<file path="src/rtl/pixel_pkg.sv">
// Shared pixel FIFO word layout and reader FSM state encoding.
// The color-transform write side packs words with the same field offsets.
package pixel_pkg;

  localparam int PIX_W      = 44;
  localparam int COORD_W    = 10;
  localparam int RGB_W      = 24;
  localparam int X_MSB      = 43;
  localparam int X_LSB      = 34;
  localparam int Y_MSB      = 33;
  localparam int Y_LSB      = 24;
  localparam int RED_MSB    = 23;
  localparam int RED_LSB    = 16;
  localparam int GREEN_MSB  = 15;
  localparam int GREEN_LSB  = 8;
  localparam int BLUE_MSB   = 7;
  localparam int BLUE_LSB   = 0;

  localparam int H_RES_DEF  = 640;
  localparam int V_RES_DEF  = 480;
  localparam int ADDR_W_DEF = 19;

  typedef enum logic [1:0] {
    S_IDLE  = 2'd0,
    S_READ  = 2'd1,
    S_LATCH = 2'd2,
    S_WRITE = 2'd3
  } state_t;

  function automatic logic [COORD_W-1:0] pix_x(input logic [PIX_W-1:0] w);
    return w[X_MSB:X_LSB];
  endfunction

  function automatic logic [COORD_W-1:0] pix_y(input logic [PIX_W-1:0] w);
    return w[Y_MSB:Y_LSB];
  endfunction

  function automatic logic [RGB_W-1:0] pix_rgb(input logic [PIX_W-1:0] w);
    return {w[RED_MSB:RED_LSB], w[GREEN_MSB:GREEN_LSB], w[BLUE_MSB:BLUE_LSB]};
  endfunction

endpackage

</file>
<file path="src/rtl/pixel_fifo_reader_if.sv">
// FIFO read port plus frame-buffer write port of the pixel FIFO reader.
// master = the reader, slave = the FIFO/memory-controller environment.
interface pixel_fifo_reader_if
  import pixel_pkg::*;
#(
  parameter int ADDR_W = ADDR_W_DEF
);

  logic              rdempty;
  logic [PIX_W-1:0]  q_i;
  logic              rdreq;
  logic              rdclk_25;
  logic              mem_wr_o;
  logic [ADDR_W-1:0] mem_addr_o;
  logic [RGB_W-1:0]  mem_data_o;
  logic              mem_ack_i;

  modport master (
    input  rdempty, q_i, mem_ack_i,
    output rdreq, rdclk_25, mem_wr_o, mem_addr_o, mem_data_o
  );

  modport slave (
    output rdempty, q_i, mem_ack_i,
    input  rdreq, rdclk_25, mem_wr_o, mem_addr_o, mem_data_o
  );

endinterface

</file>
<file path="src/rtl/pixel_fifo_reader_fb_addr_calc.sv">
// Combinational linear frame-buffer address y*H_RES + x with on-screen check.
module fb_addr_calc
  import pixel_pkg::*;
#(
  parameter int H_RES  = H_RES_DEF,
  parameter int V_RES  = V_RES_DEF,
  parameter int ADDR_W = ADDR_W_DEF
)
(
  input  logic [COORD_W-1:0] x,
  input  logic [COORD_W-1:0] y,
  output logic [ADDR_W-1:0]  addr,
  output logic               in_range
);

  generate
    if (H_RES == 640) begin : g_shift
      // 640 = 512 + 128, so the stride multiply reduces to two shifts and adds
      always_comb begin
        addr = (ADDR_W'(y) << 4'd9) + (ADDR_W'(y) << 4'd7) + ADDR_W'(x);
      end
    end else begin : g_mult
      // Generic stride multiply for other line lengths
      always_comb begin
        addr = ADDR_W'(y) * ADDR_W'(H_RES) + ADDR_W'(x);
      end
    end
  endgenerate

  // Coordinates compared at 32 bits so any H_RES/V_RES value is honoured
  always_comb begin
    in_range = (32'(x) < 32'(H_RES)) && (32'(y) < 32'(V_RES));
  end

endmodule

</file>
<file path="src/rtl/pixel_fifo_reader.sv">
// Pops packed pixels from the pixel FIFO and writes them to the frame buffer.
// Optional macro PIXEL_DROP_CNT_EN adds a saturating dropped-pixel counter drop_cnt_o.
module pixel_fifo_reader
  import pixel_pkg::*;
#(
  parameter int H_RES  = H_RES_DEF,
  parameter int V_RES  = V_RES_DEF,
  parameter int ADDR_W = ADDR_W_DEF
)
(
  input  logic                clk_25,
  input  logic                reset,
  pixel_fifo_reader_if.master bus
`ifdef PIXEL_DROP_CNT_EN
  ,
  output logic [15:0]         drop_cnt_o
`endif
);

  state_t            state_r, state_s;
  logic              rdreq_r, rdreq_s;
  logic              mem_wr_r, mem_wr_s;
  logic [ADDR_W-1:0] mem_addr_r, mem_addr_s;
  logic [RGB_W-1:0]  mem_data_r, mem_data_s;
  logic [ADDR_W-1:0] calc_addr_s;
  logic              in_range_s;

  fb_addr_calc #(
    .H_RES  (H_RES),
    .V_RES  (V_RES),
    .ADDR_W (ADDR_W)
  ) u_addr_calc (
    .x        (pix_x(bus.q_i)),
    .y        (pix_y(bus.q_i)),
    .addr     (calc_addr_s),
    .in_range (in_range_s)
  );

  // Next-state and next-output logic; outputs hold unless a state changes them
  always_comb begin
    state_s    = state_r;
    rdreq_s    = 1'b0;
    mem_wr_s   = mem_wr_r;
    mem_addr_s = mem_addr_r;
    mem_data_s = mem_data_r;
    case (state_r)
      S_IDLE: begin
        if (!bus.rdempty) begin
          rdreq_s = 1'b1;
          state_s = S_READ;
        end else begin
          state_s = S_IDLE;
        end
      end
      S_READ: begin
        state_s = S_LATCH;
      end
      S_LATCH: begin
        if (in_range_s) begin
          mem_addr_s = calc_addr_s;
          mem_data_s = pix_rgb(bus.q_i);
          mem_wr_s   = 1'b1;
          state_s    = S_WRITE;
        end else begin
          mem_wr_s = 1'b0;
          state_s  = S_IDLE;
        end
      end
      S_WRITE: begin
        if (bus.mem_ack_i) begin
          mem_wr_s = 1'b0;
          state_s  = S_IDLE;
        end else begin
          state_s = S_WRITE;
        end
      end
      default: begin
        mem_wr_s = 1'b0;
        state_s  = S_IDLE;
      end
    endcase
  end

  // State and registered outputs; reset cancels any pending write at once
  always_ff @(posedge clk_25 or negedge reset) begin
    if (!reset) begin
      state_r    <= S_IDLE;
      rdreq_r    <= 1'b0;
      mem_wr_r   <= 1'b0;
      mem_addr_r <= '0;
      mem_data_r <= '0;
    end else begin
      state_r    <= state_s;
      rdreq_r    <= rdreq_s;
      mem_wr_r   <= mem_wr_s;
      mem_addr_r <= mem_addr_s;
      mem_data_r <= mem_data_s;
    end
  end

  assign bus.rdreq      = rdreq_r;
  assign bus.rdclk_25   = clk_25;
  assign bus.mem_wr_o   = mem_wr_r;
  assign bus.mem_addr_o = mem_addr_r;
  assign bus.mem_data_o = mem_data_r;

`ifdef PIXEL_DROP_CNT_EN
  logic [15:0] drop_cnt_r;
  logic        drop_hit_s;

  assign drop_hit_s = (state_r == S_LATCH) && !in_range_s;

  // Saturating count of off-screen pixels discarded in S_LATCH
  always_ff @(posedge clk_25 or negedge reset) begin
    if (!reset) begin
      drop_cnt_r <= 16'd0;
    end else if (drop_hit_s && (drop_cnt_r != 16'hFFFF)) begin
      drop_cnt_r <= drop_cnt_r + 16'd1;
    end else begin
      drop_cnt_r <= drop_cnt_r;
    end
  end

  assign drop_cnt_o = drop_cnt_r;
`endif

endmodule

</file>
<file path="src/flat_wrapper.sv">
// flat-port wrapper written by rule: the top's interface ports become plain ports
module pixel_fifo_reader_flat import pixel_pkg::*;
#(
  parameter int H_RES  = H_RES_DEF,
  parameter int V_RES  = V_RES_DEF,
  parameter int ADDR_W = ADDR_W_DEF
)
  (clk_25, reset, bus_rdempty, bus_q_i, bus_mem_ack_i, bus_rdreq, bus_rdclk_25, bus_mem_wr_o, bus_mem_addr_o, bus_mem_data_o);
  pixel_fifo_reader_if #(.ADDR_W(ADDR_W)) bus_i ();
  input  logic clk_25;
  input  logic reset;
  input wire logic [$bits(bus_i.rdempty)-1:0] bus_rdempty;
  input wire logic [$bits(bus_i.q_i)-1:0] bus_q_i;
  input wire logic [$bits(bus_i.mem_ack_i)-1:0] bus_mem_ack_i;
  output wire logic [$bits(bus_i.rdreq)-1:0] bus_rdreq;
  output wire logic [$bits(bus_i.rdclk_25)-1:0] bus_rdclk_25;
  output wire logic [$bits(bus_i.mem_wr_o)-1:0] bus_mem_wr_o;
  output wire logic [$bits(bus_i.mem_addr_o)-1:0] bus_mem_addr_o;
  output wire logic [$bits(bus_i.mem_data_o)-1:0] bus_mem_data_o;
  assign bus_i.rdempty = bus_rdempty;
  assign bus_i.q_i = bus_q_i;
  assign bus_i.mem_ack_i = bus_mem_ack_i;
  assign bus_rdreq = bus_i.rdreq;
  assign bus_rdclk_25 = bus_i.rdclk_25;
  assign bus_mem_wr_o = bus_i.mem_wr_o;
  assign bus_mem_addr_o = bus_i.mem_addr_o;
  assign bus_mem_data_o = bus_i.mem_data_o;
  pixel_fifo_reader #(.H_RES(H_RES), .V_RES(V_RES), .ADDR_W(ADDR_W)) u_core (.clk_25(clk_25), .reset(reset), .bus(bus_i));
endmodule
</file>
<file path="config.mk">
export PLATFORM = asap7
export DESIGN_NAME = pixel_fifo_reader_flat
export DESIGN_NICKNAME = d
export VERILOG_FILES = /design/src/rtl/pixel_pkg.sv /design/src/rtl/pixel_fifo_reader_if.sv /design/src/rtl/pixel_fifo_reader_fb_addr_calc.sv /design/src/rtl/pixel_fifo_reader.sv /design/src/flat_wrapper.sv
export SDC_FILE = /design/constraint.sdc
export NUM_CORES = 1
export LEC_CHECK = 0
export BUFFER_PORTS_ARGS = -buffer_cell BUFx2_ASAP7_75t_R
export CORE_MARGIN = 1.5
export CORE_UTILIZATION = 46
export CORNER = TC
export DETAILED_ROUTE_END_ITERATION = 6
export GPL_ROUTABILITY_DRIVEN = 0
export PLACE_DENSITY = 0.72
export SLEW_MARGIN = 10
export SYNTH_ARGS = -nofsm -noshare
export SYNTH_HDL_FRONTEND = slang
export SYNTH_SLANG_ARGS = --single-unit
export TNS_END_PERCENT = 100
</file>
<file path="constraint.sdc">
# times in ps, capacitances in fF
create_clock -name clk_25 -period 400 [get_ports clk_25]
set_clock_uncertainty 10 [all_clocks]
set_input_delay 20 -clock clk_25 [delete_from_list [all_inputs] [get_ports clk_25]]
set_output_delay 20 -clock clk_25 [all_outputs]
set_load 1 [all_outputs]
</file>
==> results of run 1 <==
worst max path at each step:
stage,from,to,slack [ps],depth (start not counted)
after floorplan,bus_q_i[26],u_core.bus.mem_addr_o[17]$_DFFE_PN0P_,104,8
after global placement,bus_q_i[26],u_core.bus.mem_addr_o[13]$_DFFE_PN0P_,66,8
after detailed placement,bus_q_i[26],u_core.bus.mem_addr_o[13]$_DFFE_PN0P_,58,8
after CTS,u_core.state_r[0]$_DFF_PN0_,u_core.bus.mem_addr_o[16]$_DFFE_PN0P_,83,5
after global routing,u_core.state_r[0]$_DFF_PN0_,u_core.bus.mem_addr_o[13]$_DFFE_PN0P_,74,5
final,u_core.state_r[0]$_DFF_PN0_,u_core.bus.mem_addr_o[16]$_DFFE_PN0P_,82,5
layout make-up:
type	count	area [µm²]	area share, %
multi-input combinational	180	18.9	33.7
inverter	60	2.64	4.70
clock buffer	9	0.962	1.71
timing repair buffer	161	11.8	21.0
tap	68	1.98	3.53
tie	47	2.06	3.66
sequential	47	17.8	31.7
logic make-up after synthesis:
group	share of synthesized area, %
buffers and inverters	11.0
other	0.106
adders and majority gates	2.43
DFF	43.1
AOI/OAI and AO/OA	17.4
and+or+nand+nor	17.6
xor gates and xnor gates	8.22
registers in the layout, indices dropped and copies added, names as in the netlist:
name                   flops
u_core.bus.mem_data_o     24
u_core.state_r             2
u_core.bus.mem_wr_o        1
u_core.bus.mem_addr_o     19
u_core.bus.rdreq           1
layout by cell type (no fill, tap or decap), types with 6 or more instances in the layout:
cell type / n
AND2x2: 48
AND3x1: 6
AO21x1: 44
BUFx2: 165
DFFASRHQNx1: 47
INVx1: 59
NAND2x1: 10
OA21x2: 11
OR3x1: 7
TIEHIx1: 47
XOR2x2: 14
power groups by stage:
| stage | Combinational, mW | Sequential (mW) | Clock (mW) |
|---|---|---|---|
| after detailed placement | 0.290 | 0.257 | 0.00378 |
| after global placement | 0.288 | 0.256 | 0.00378 |
| after CTS | 0.301 | 0.251 | 0.0872 |
| after floorplan | 0.197 | 0.254 | 0.00378 |
| after global routing | 0.319 | 0.254 | 0.0917 |
| final | 0.301 | 0.251 | 0.0863 |
metal layers:
layer / share of wire, % / GRT usage, %
M7: 0 / 0
M5: 7.3 / 2.63
M3: 45 / 13.9
M6: 0 / 0
M4: 9.2 / 2.14
M2: 38 / 15.5
repair_timing:
| item | 4_1_cts | 5_1_grt |
|---|---|---|
| setup endpoints to repair | 0 | 0 |
| hold endpoints to repair | 83 | 6 |
| hold buffers | 61 | 6 |
worst max-delay path, delay by kind of cell, from the launching register on:
kind | cells | cell delay (ps)
and+or+nand+nor | 3 | 181
DFF | 1 | 81
buffers and inverters | 1 | 13
AOI/OAI and AO/OA | 1 | 25
==> impl_metrics.json, run 1 <==
{
  "status": "finished, final reports clean",
  "p_total_uw": 638,
  "wl_m2_um": 344,
  "start_kind": "flip-flop",
  "start_util_pct": 47.6,
  "drt_iter0_drc": 53,
  "hp-class": "input pin to async pin",
  "port_buffers": 93,
  "grt_util_all_layers_pct": 6.99,
  "rsz0062_at_grt": "false",
  "fin_util_pct": 64.7,
  "cts_buffer_depth": 2,
  "synth-async-reset-ratio_pct": 100,
  "rrSetupSlack_ps": 82,
  "hold_violations": 0,
  "p_switching_uw": 208,
  "fin_setup_tns_ps": 0,
  "ir_worst_vdd_mv": 2.92,
  "cts_resized": 0,
  "sw_frac_of_total_pct": 32.6,
  "num_io_pins": 94,
  "post-route-period-util_pct": 79.5,
  "rr_worst_depth": 5,
  "dpl-instance-area_um2": 50.3,
  "fillCellCount": 479,
  "cp_data_required_time_ps": 443,
  "syn_area_um2": 41.3,
  "worstMarginPinSlew_ps": 205,
  "p_seq_share_pct": 39.3,
  "timing.fmax_ghz": 3.14,
  "cp-end-kind": "flip-flop",
  "core_um2": 86.8,
  "vias": 3222,
  "crit_slowest_cell": "DFFASRHQNx1",
  "post-place-ws_ps": 58.3,
  "period_minus_slack_ps": 318,
  "hpwl_um": 651,
  "drc": 0,
  "cts_tree": "built",
  "finalWirelength_um": 907,
  "clkPwrFrac_pct": 13.5,
  "antenna_cells": 0,
  "synth_top_area_share_pct": 43.1,
  "cts_made_buffers": 5,
  "synth_common_cells": "INVx1 (59), AND2x2 (48), DFFASRHQNx1 (47), AO21x1 (44), XOR2x2 (14)",
  "rows": 34,
  "path_cells": "INVx1, OR4x2, OR2x2, AND2x2, AO21x2",
  "detail_route.wl_per_cell_um": 1.59,
  "yosysTopAreaCell": "DFFASRHQNx1",
  "pwr-share-comb_pct": 47.1,
  "p_per_area_nw_per_um2": 11400,
  "whs_ps": 2.78,
  "drt-vias-per-instance": 5.63,
  "p_int_uw": 430,
  "gr-total-overflow": 0,
  "die_y_um": 12.5,
  "grt_pass1_vias": 3051,
  "nets": 554,
  "layout_setup_ws_ps": 82.0,
  "route.m3.wl_um": 412,
  "cts_post_setup_buffers_inserted": 0,
  "ant_nets": 0,
  "htree_num_levels": 2,
  "yosysMostFrequentCell": "INVx1",
  "drv_slew": 0,
  "synth_area_leaders": "DFFASRHQNx1 (43%), AND2x2 (10%), AO21x1 (9.3%)",
  "finalSetupViolCount": 0,
  "synth_flop_cell": "DFFASRHQNx1",
  "synthDistinctLibCells": 38,
  "slowest_delay_ps": 81,
  "worst_r2r_startpoint": "u_core.state_r[0]$_DFF_PN0_",
  "grt_pass1_wl_um": 1420,
  "first_pass_iters": 2,
  "fin_area_um2": 56.1,
  "cp.arrival_ps": 361,
  "drv_cap": 0,
  "relSlewSlack_pct": 35.9,
  "die_w_um": 12.5,
  "place_inst": 497,
  "syn_area_per_cell_um2": 0.136,
  "synthCells": 304,
  "stdcell_count": 572,
  "reg2reg_to": "u_core.bus.mem_addr_o[16]$_DFFE_PN0P_",
  "ys_seq_elements": 47,
  "die-area_um2": 156,
  "worstSetupPathType": "flip-flop to flip-flop",
  "p_leak_nw": 39.9,
  "crit_fanout": 43,
  "drive_gt1_share_pct": 52.0,
  "yosysWarnings": 1,
  "grt_max_degree": 48,
  "clk_latency_ps": 56,
  "syn_to_final_growth_pct": 35.8,
  "path_clk_slew_ps": 42,
  "root_buffer": "BUFx2",
  "m4_length_um": 83,
  "synth-seq-area-share_pct": 43.1
}
No activity file was read; power rests on OpenSTA's default activity.
==> inputs of run 2 (changes only) <==
ABC_AREA = 1   (was unset)
PLACE_DENSITY = 0.74   (was 0.72)
clock period = 270 ps   (was 400 ps; I/O delays follow)
==> run 2 against run 1 <==
Final cell count rose by 4.5%. The run now ends with hold timing unresolved. Synthesized cell count rose by 2.3%. Routed wire length is 0.66% higher. Core utilization rose by 2.4 points. Power grew 46%. Area after synthesis hardly changed. Die area is essentially flat. Sequential power up 49%.
==> impl_metrics.json, run 2 <==
{
  "finalWirelength_um": 913,
  "vias": 3327,
  "p_seq_share_pct": 40.3,
  "drv_cap": 0,
  "start_kind": "flip-flop",
  "drt-vias-per-instance": 5.56,
  "syn_to_final_growth_pct": 40.8,
  "synth_common_cells": "INVx1 (66), DFFASRHQNx1 (47), AO21x1 (41), AND3x1 (36), NOR2x1 (16)",
  "die_y_um": 12.5,
  "synth_flop_cell": "DFFASRHQNx1",
  "hold_violations": 4,
  "relSlewSlack_pct": 35.4,
  "grt_util_all_layers_pct": 7.21,
  "rrSetupSlack_ps": 12,
  "yosysMostFrequentCell": "INVx1",
  "finalSetupViolCount": 0,
  "ant_nets": 0,
  "htree_num_levels": 2,
  "post-place-ws_ps": -63.8,
  "cp_data_required_time_ps": 298,
  "yosysWarnings": 1,
  "synthCells": 311,
  "port_buffers": 93,
  "grt_max_degree": 48,
  "synth_area_leaders": "DFFASRHQNx1 (43%), AO21x1 (8.7%), AND3x1 (7.6%)",
  "cp-end-kind": "flip-flop",
  "start_util_pct": 47.6,
  "cts_tree": "built",
  "p_per_area_nw_per_um2": 16000,
  "die_w_um": 12.5,
  "post-route-period-util_pct": 95.5,
  "nets": 580,
  "whs_ps": -1.67,
  "fin_setup_tns_ps": 0,
  "hp-class": "input pin to async pin",
  "worstSetupPathType": "flip-flop to flip-flop",
  "cts_made_buffers": 5,
  "layout_setup_ws_ps": 12.2,
  "ys_seq_elements": 47,
  "die-area_um2": 156,
  "timing.fmax_ghz": 3.88,
  "p_int_uw": 606,
  "gr-total-overflow": 0,
  "grt_pass1_vias": 3170,
  "syn_area_per_cell_um2": 0.133,
  "rr_worst_depth": 5,
  "num_io_pins": 94,
  "period_minus_slack_ps": 258,
  "status": "finished, violations left",
  "p_total_uw": 929,
  "drv_slew": 0,
  "first_pass_iters": 3,
  "pwr-share-comb_pct": 49.4,
  "hpwl_um": 671,
  "ir_worst_vdd_mv": 5.37,
  "worstMarginPinSlew_ps": 207,
  "failed_checks": "hold timing",
  "rsz0062_at_grt": "false",
  "p_leak_nw": 40.9,
  "clk_latency_ps": 54,
  "cts_buffer_depth": 2,
  "root_buffer": "BUFx2",
  "core_um2": 86.8,
  "path_clk_slew_ps": 39,
  "synthDistinctLibCells": 31,
  "worst_r2r_startpoint": "u_core.state_r[1]$_DFF_PN0_",
  "yosysTopAreaCell": "DFFASRHQNx1",
  "crit_fanout": 35,
  "final_cell_mix": "BUFx2 (170), INVx1 (63), DFFASRHQNx1 (47), TIEHIx1 (47), AO21x1 (41)",
  "p_switching_uw": 323,
  "detail_route.wl_per_cell_um": 1.53,
  "syn_area_um2": 41.3,
  "antenna_cells": 0,
  "drt_iter0_drc": 75,
  "fillCellCount": 474,
  "rows": 34,
  "sw_frac_of_total_pct": 34.8,
  "grt_pass1_wl_um": 1460,
  "final_common_cell": "BUFx2",
  "synth_top_area_share_pct": 43.1,
  "cp.arrival_ps": 285,
  "drc": 0,
  "largest_register_ffs": 24,
  "reg2reg_to": "u_core.bus.mem_data_o[11]$_DFFE_PN0P_",
  "drive_gt1_share_pct": 42.6,
  "clkPwrFrac_pct": 10.3,
  "synth-seq-area-share_pct": 43.1,
  "synth-async-reset-ratio_pct": 100
}
run 2: critical path, cell delays in order, from the launching register on:
cell and delay [ps]:
DFFASRHQNx1 68, INVx1 18, AND4x1 39, BUFx4f 46
AND3x1 36, AO21x1 18
run 2: timing repair:
item / CTS / global route
resized for setup: 0 / 2
hold endpoints to repair: 83 / 0
gates cloned: 0 / 0
pin swaps: 1 / 7
endpoints found under the setup margin: 1 / 29
setup buffers: 0 / 1
hold buffers: 69 / 0
run 2: metal layers:
layer  GRT usage [%]  wire, µm
M5              2.01        40
M7                 0         0
M4              2.14        92
M3              14.6       431
M2              16.4       348
M6                 0         0
run 2: per-stage QoR:
step	area, µm²	hold slack [ps]	utilization, %	instances
detailed placement	52.4	17.8	60.5	520
global route	58.2	0.238	67.1	598
global placement	52.4	17.8	60.5	520
finish	58.2	-1.67	67.1	598
floorplan	43.5	-17.7	-	357
CTS	58.1	1.05	66.9	597
run 2: cells by family after synthesis:
family                     after synthesis  share of synthesized area, %
buffers and inverters                   86                          11.4
and+or+nand+nor                         86                          19.3
AOI/OAI and AO/OA                       66                          15.9
DFF                                     47                          43.1
xor gates and xnor gates                20                          8.08
adders and majority gates                5                          2.15
other                                    1                         0.106
run 2: area by class of cell:
class	count	area (µm²)	area share, %
repair buffers	181	13.6	23.4
clock buffers	9	0.656	1.13
inverters	69	3.28	5.64
multi-input cells	177	18.7	32.2
tie cells	47	2.06	3.53
flip-flops and latches	47	17.8	30.6
well taps	68	1.98	3.41
run 2: power by group through the flow:
stage	Clock [mW]	Combinational (mW)	Sequential, mW
6_report	0.0959	0.459	0.374
5_1_grt	0.105	0.485	0.378
4_1_cts	0.0981	0.460	0.374
3_5_place_dp	0.00561	0.440	0.382
3_3_place_gp	0.00561	0.436	0.381
2_1_floorplan	0.00561	0.283	0.377
run 2: how the worst max path moves through the flow:
| stage | startpoint | slack, ps | end | depth (start not counted) |
|---|---|---|---|---|
| after CTS | bus_q_i[43] | 2 | u_core.bus.mem_addr_o[16]$_DFFE_PN0P_ | 11 |
| after global routing | u_core.state_r[1]$_DFF_PN0_ | 6 | u_core.bus.mem_data_o[13]$_DFFE_PN0P_ | 5 |
| after global placement | bus_q_i[43] | -52 | u_core.bus.mem_addr_o[18]$_DFFE_PN0P_ | 11 |
| final | u_core.state_r[1]$_DFF_PN0_ | 12 | u_core.bus.mem_data_o[11]$_DFFE_PN0P_ | 5 |
| after floorplan | bus_q_i[43] | -30 | u_core.bus.mem_addr_o[15]$_DFFE_PN0P_ | 11 |
| after detailed placement | bus_q_i[43] | -64 | u_core.bus.mem_addr_o[16]$_DFFE_PN0P_ | 11 |
==> inputs of run 3 (changes only) <==
CORE_UTILIZATION = 48   (was 46)
PLACE_DENSITY = 0.77   (was 0.74)
==> run 3 against run 2 <==
The run now ends clean. Sequential cell count unchanged. Critical endpoint is now u_core.bus.mem_wr_o$_DFFE_PN0P_. Power up 8.4%. Critical path depth grew 1. Final cell count did not move. Core utilization is 4.7 points higher.
==> impl_metrics.json, run 3 (synthesis gave the netlist of run 2 again) <==
{
  "status": "finished, final reports clean",
  "period_minus_slack_ps": 261,
  "worstSetupPathType": "flip-flop to flip-flop",
  "num_io_pins": 94,
  "cts_buffer_depth": 2,
  "first_pass_iters": 3,
  "ant_nets": 0,
  "vias": 3428,
  "drv_cap": 0,
  "rsz0062_at_grt": "false",
  "relSlewSlack_pct": 58.6,
  "port_buffers": 93,
  "largest_register_ffs": 24,
  "p_per_area_nw_per_um2": 17000,
  "path_cells": "INVx1, AND4x1, AND2x4, INVx5, AND2x2, AOI22x1",
  "hp-class": "input pin to flip-flop",
  "finalWirelength_um": 940,
  "finalSetupViolCount": 0,
  "hpwl_um": 675,
  "rrSetupSlack_ps": 9,
  "sw_frac_of_total_pct": 33.0,
  "core_um2": 82.3,
  "drt_iter0_drc": 95,
  "cp-end-kind": "flip-flop",
  "start_kind": "flip-flop",
  "drc": 0,
  "p_int_uw": 674,
  "p_switching_uw": 332,
  "grt_max_degree": 36,
  "root_buffer": "BUFx2",
  "cts_post_setup_buffers_inserted": 0,
  "final_cell_mix": "BUFx2 (172), INVx1 (63), DFFASRHQNx1 (47), TIEHIx1 (47), AO21x1 (41)",
  "p_leak_nw": 42.3,
  "worstMarginPinSlew_ps": 133,
  "pwr-share-comb_pct": 45.6,
  "dpl-instance-area_um2": 52.3,
  "fin_util_pct": 71.8,
  "rows": 33,
  "cp.arrival_ps": 288,
  "die_w_um": 12.3,
  "antenna_cells": 0,
  "drt-vias-per-instance": 5.73,
  "syn_to_final_growth_pct": 43.0,
  "place_inst": 516,
  "die-area_um2": 151,
  "final_common_cell": "BUFx2",
  "p_seq_share_pct": 37.2,
  "hold_violations": 0,
  "grt_util_all_layers_pct": 7.60,
  "timing.fmax_ghz": 3.83,
  "crit_fanout": 17,
  "cts_tree": "built",
  "clkPwrFrac_pct": 17.2,
  "gr-total-overflow": 0,
  "post-place-ws_ps": -45.6,
  "grt_pass1_wl_um": 1510,
  "grt_pass1_vias": 3262,
  "crit_slowest_cell": "DFFASRHQNx1",
  "drv_slew": 0,
  "drive_gt1_share_pct": 42.9,
  "nets": 582,
  "layout_setup_ws_ps": 9.22,
  "cts_made_buffers": 5,
  "clk_latency_ps": 56,
  "stdcell_count": 598,
  "path_clk_slew_ps": 44,
  "slowest_delay_ps": 70,
  "fin_area_um2": 59.0,
  "detail_route.wl_per_cell_um": 1.57,
  "post-route-period-util_pct": 96.6,
  "ir_worst_vdd_mv": 4.96,
  "p_total_mw": 1.01,
  "cp_data_required_time_ps": 297,
  "start_util_pct": 50.2,
  "die_y_um": 12.3,
  "htree_num_levels": 2
}
run 3: power groups by stage:
stage,clock network [mW],registers (mW),logic (mW)
finish,0.173,0.375,0.459
global route,0.181,0.380,0.484
CTS,0.175,0.375,0.460
detailed placement,0.00561,0.382,0.439
global placement,0.00561,0.381,0.434
floorplan,0.00561,0.377,0.283
run 3: cell type report:
| type | count | area, µm² |
|---|---|---|
| clock buffers | 9 | 1.43 |
| fillers | 436 | 23.2 |
| inverters | 69 | 3.31 |
| multi-input cells | 177 | 18.7 |
| flip-flops and latches | 47 | 17.8 |
| well taps | 66 | 1.92 |
| tie cells | 47 | 2.06 |
| repair buffers | 183 | 13.8 |
run 3: layer usage:
layer	GRT usage [%]	share of wire (%)	routed length, µm
M2	16.5	36	336
M3	16.0	49	465
M4	2.28	10	94
M5	2.23	4.7	44
M6	0	0	0
M7	0	0	0
run 3: path summary, 6_finish.rpt:
| check | start | endpoint | cells after the start |
|---|---|---|---|
| worst min-delay path | bus_q_i[41] | u_core.bus.mem_addr_o[7]$_DFFE_PN0P_ | 5 |
| worst max-delay path | u_core.state_r[1]$_DFF_PN0_ | u_core.bus.mem_wr_o$_DFFE_PN0P_ | 6 |
| min in group asynchronous | reset | u_core.bus.mem_data_o[13]$_DFFE_PN0P_ | 4 |
| max in group asynchronous | reset | u_core.bus.mem_addr_o[4]$_DFFE_PN0P_ | 5 |
| worst min register to register | u_core.bus.mem_addr_o[10]$_DFFE_PN0P_ | u_core.bus.mem_addr_o[10]$_DFFE_PN0P_ | 1 |
| worst max register to register | u_core.state_r[1]$_DFF_PN0_ | u_core.bus.mem_wr_o$_DFFE_PN0P_ | 6 |
run 3: worst max-delay path: cells and delay by family (launching register included):
kind / cells / cell delay, ps
compound gates: 1 / 16
buf+inv: 2 / 38
flops: 1 / 70
simple gates: 3 / 104
run 3: through the flow:
stage	hold slack [ps]	TNS [ps]
after global routing	0.674	0
final	2.60	0
after global placement	17.8	-241
after detailed placement	17.8	-272
after CTS	2.29	0
after floorplan	-17.7	-91.2
run 3: repair_timing:
item,in CTS,in global routing
resized for setup,0,2
hold buffers,74,0
endpoints found under the setup margin,0,16
hold endpoints to repair,84,0
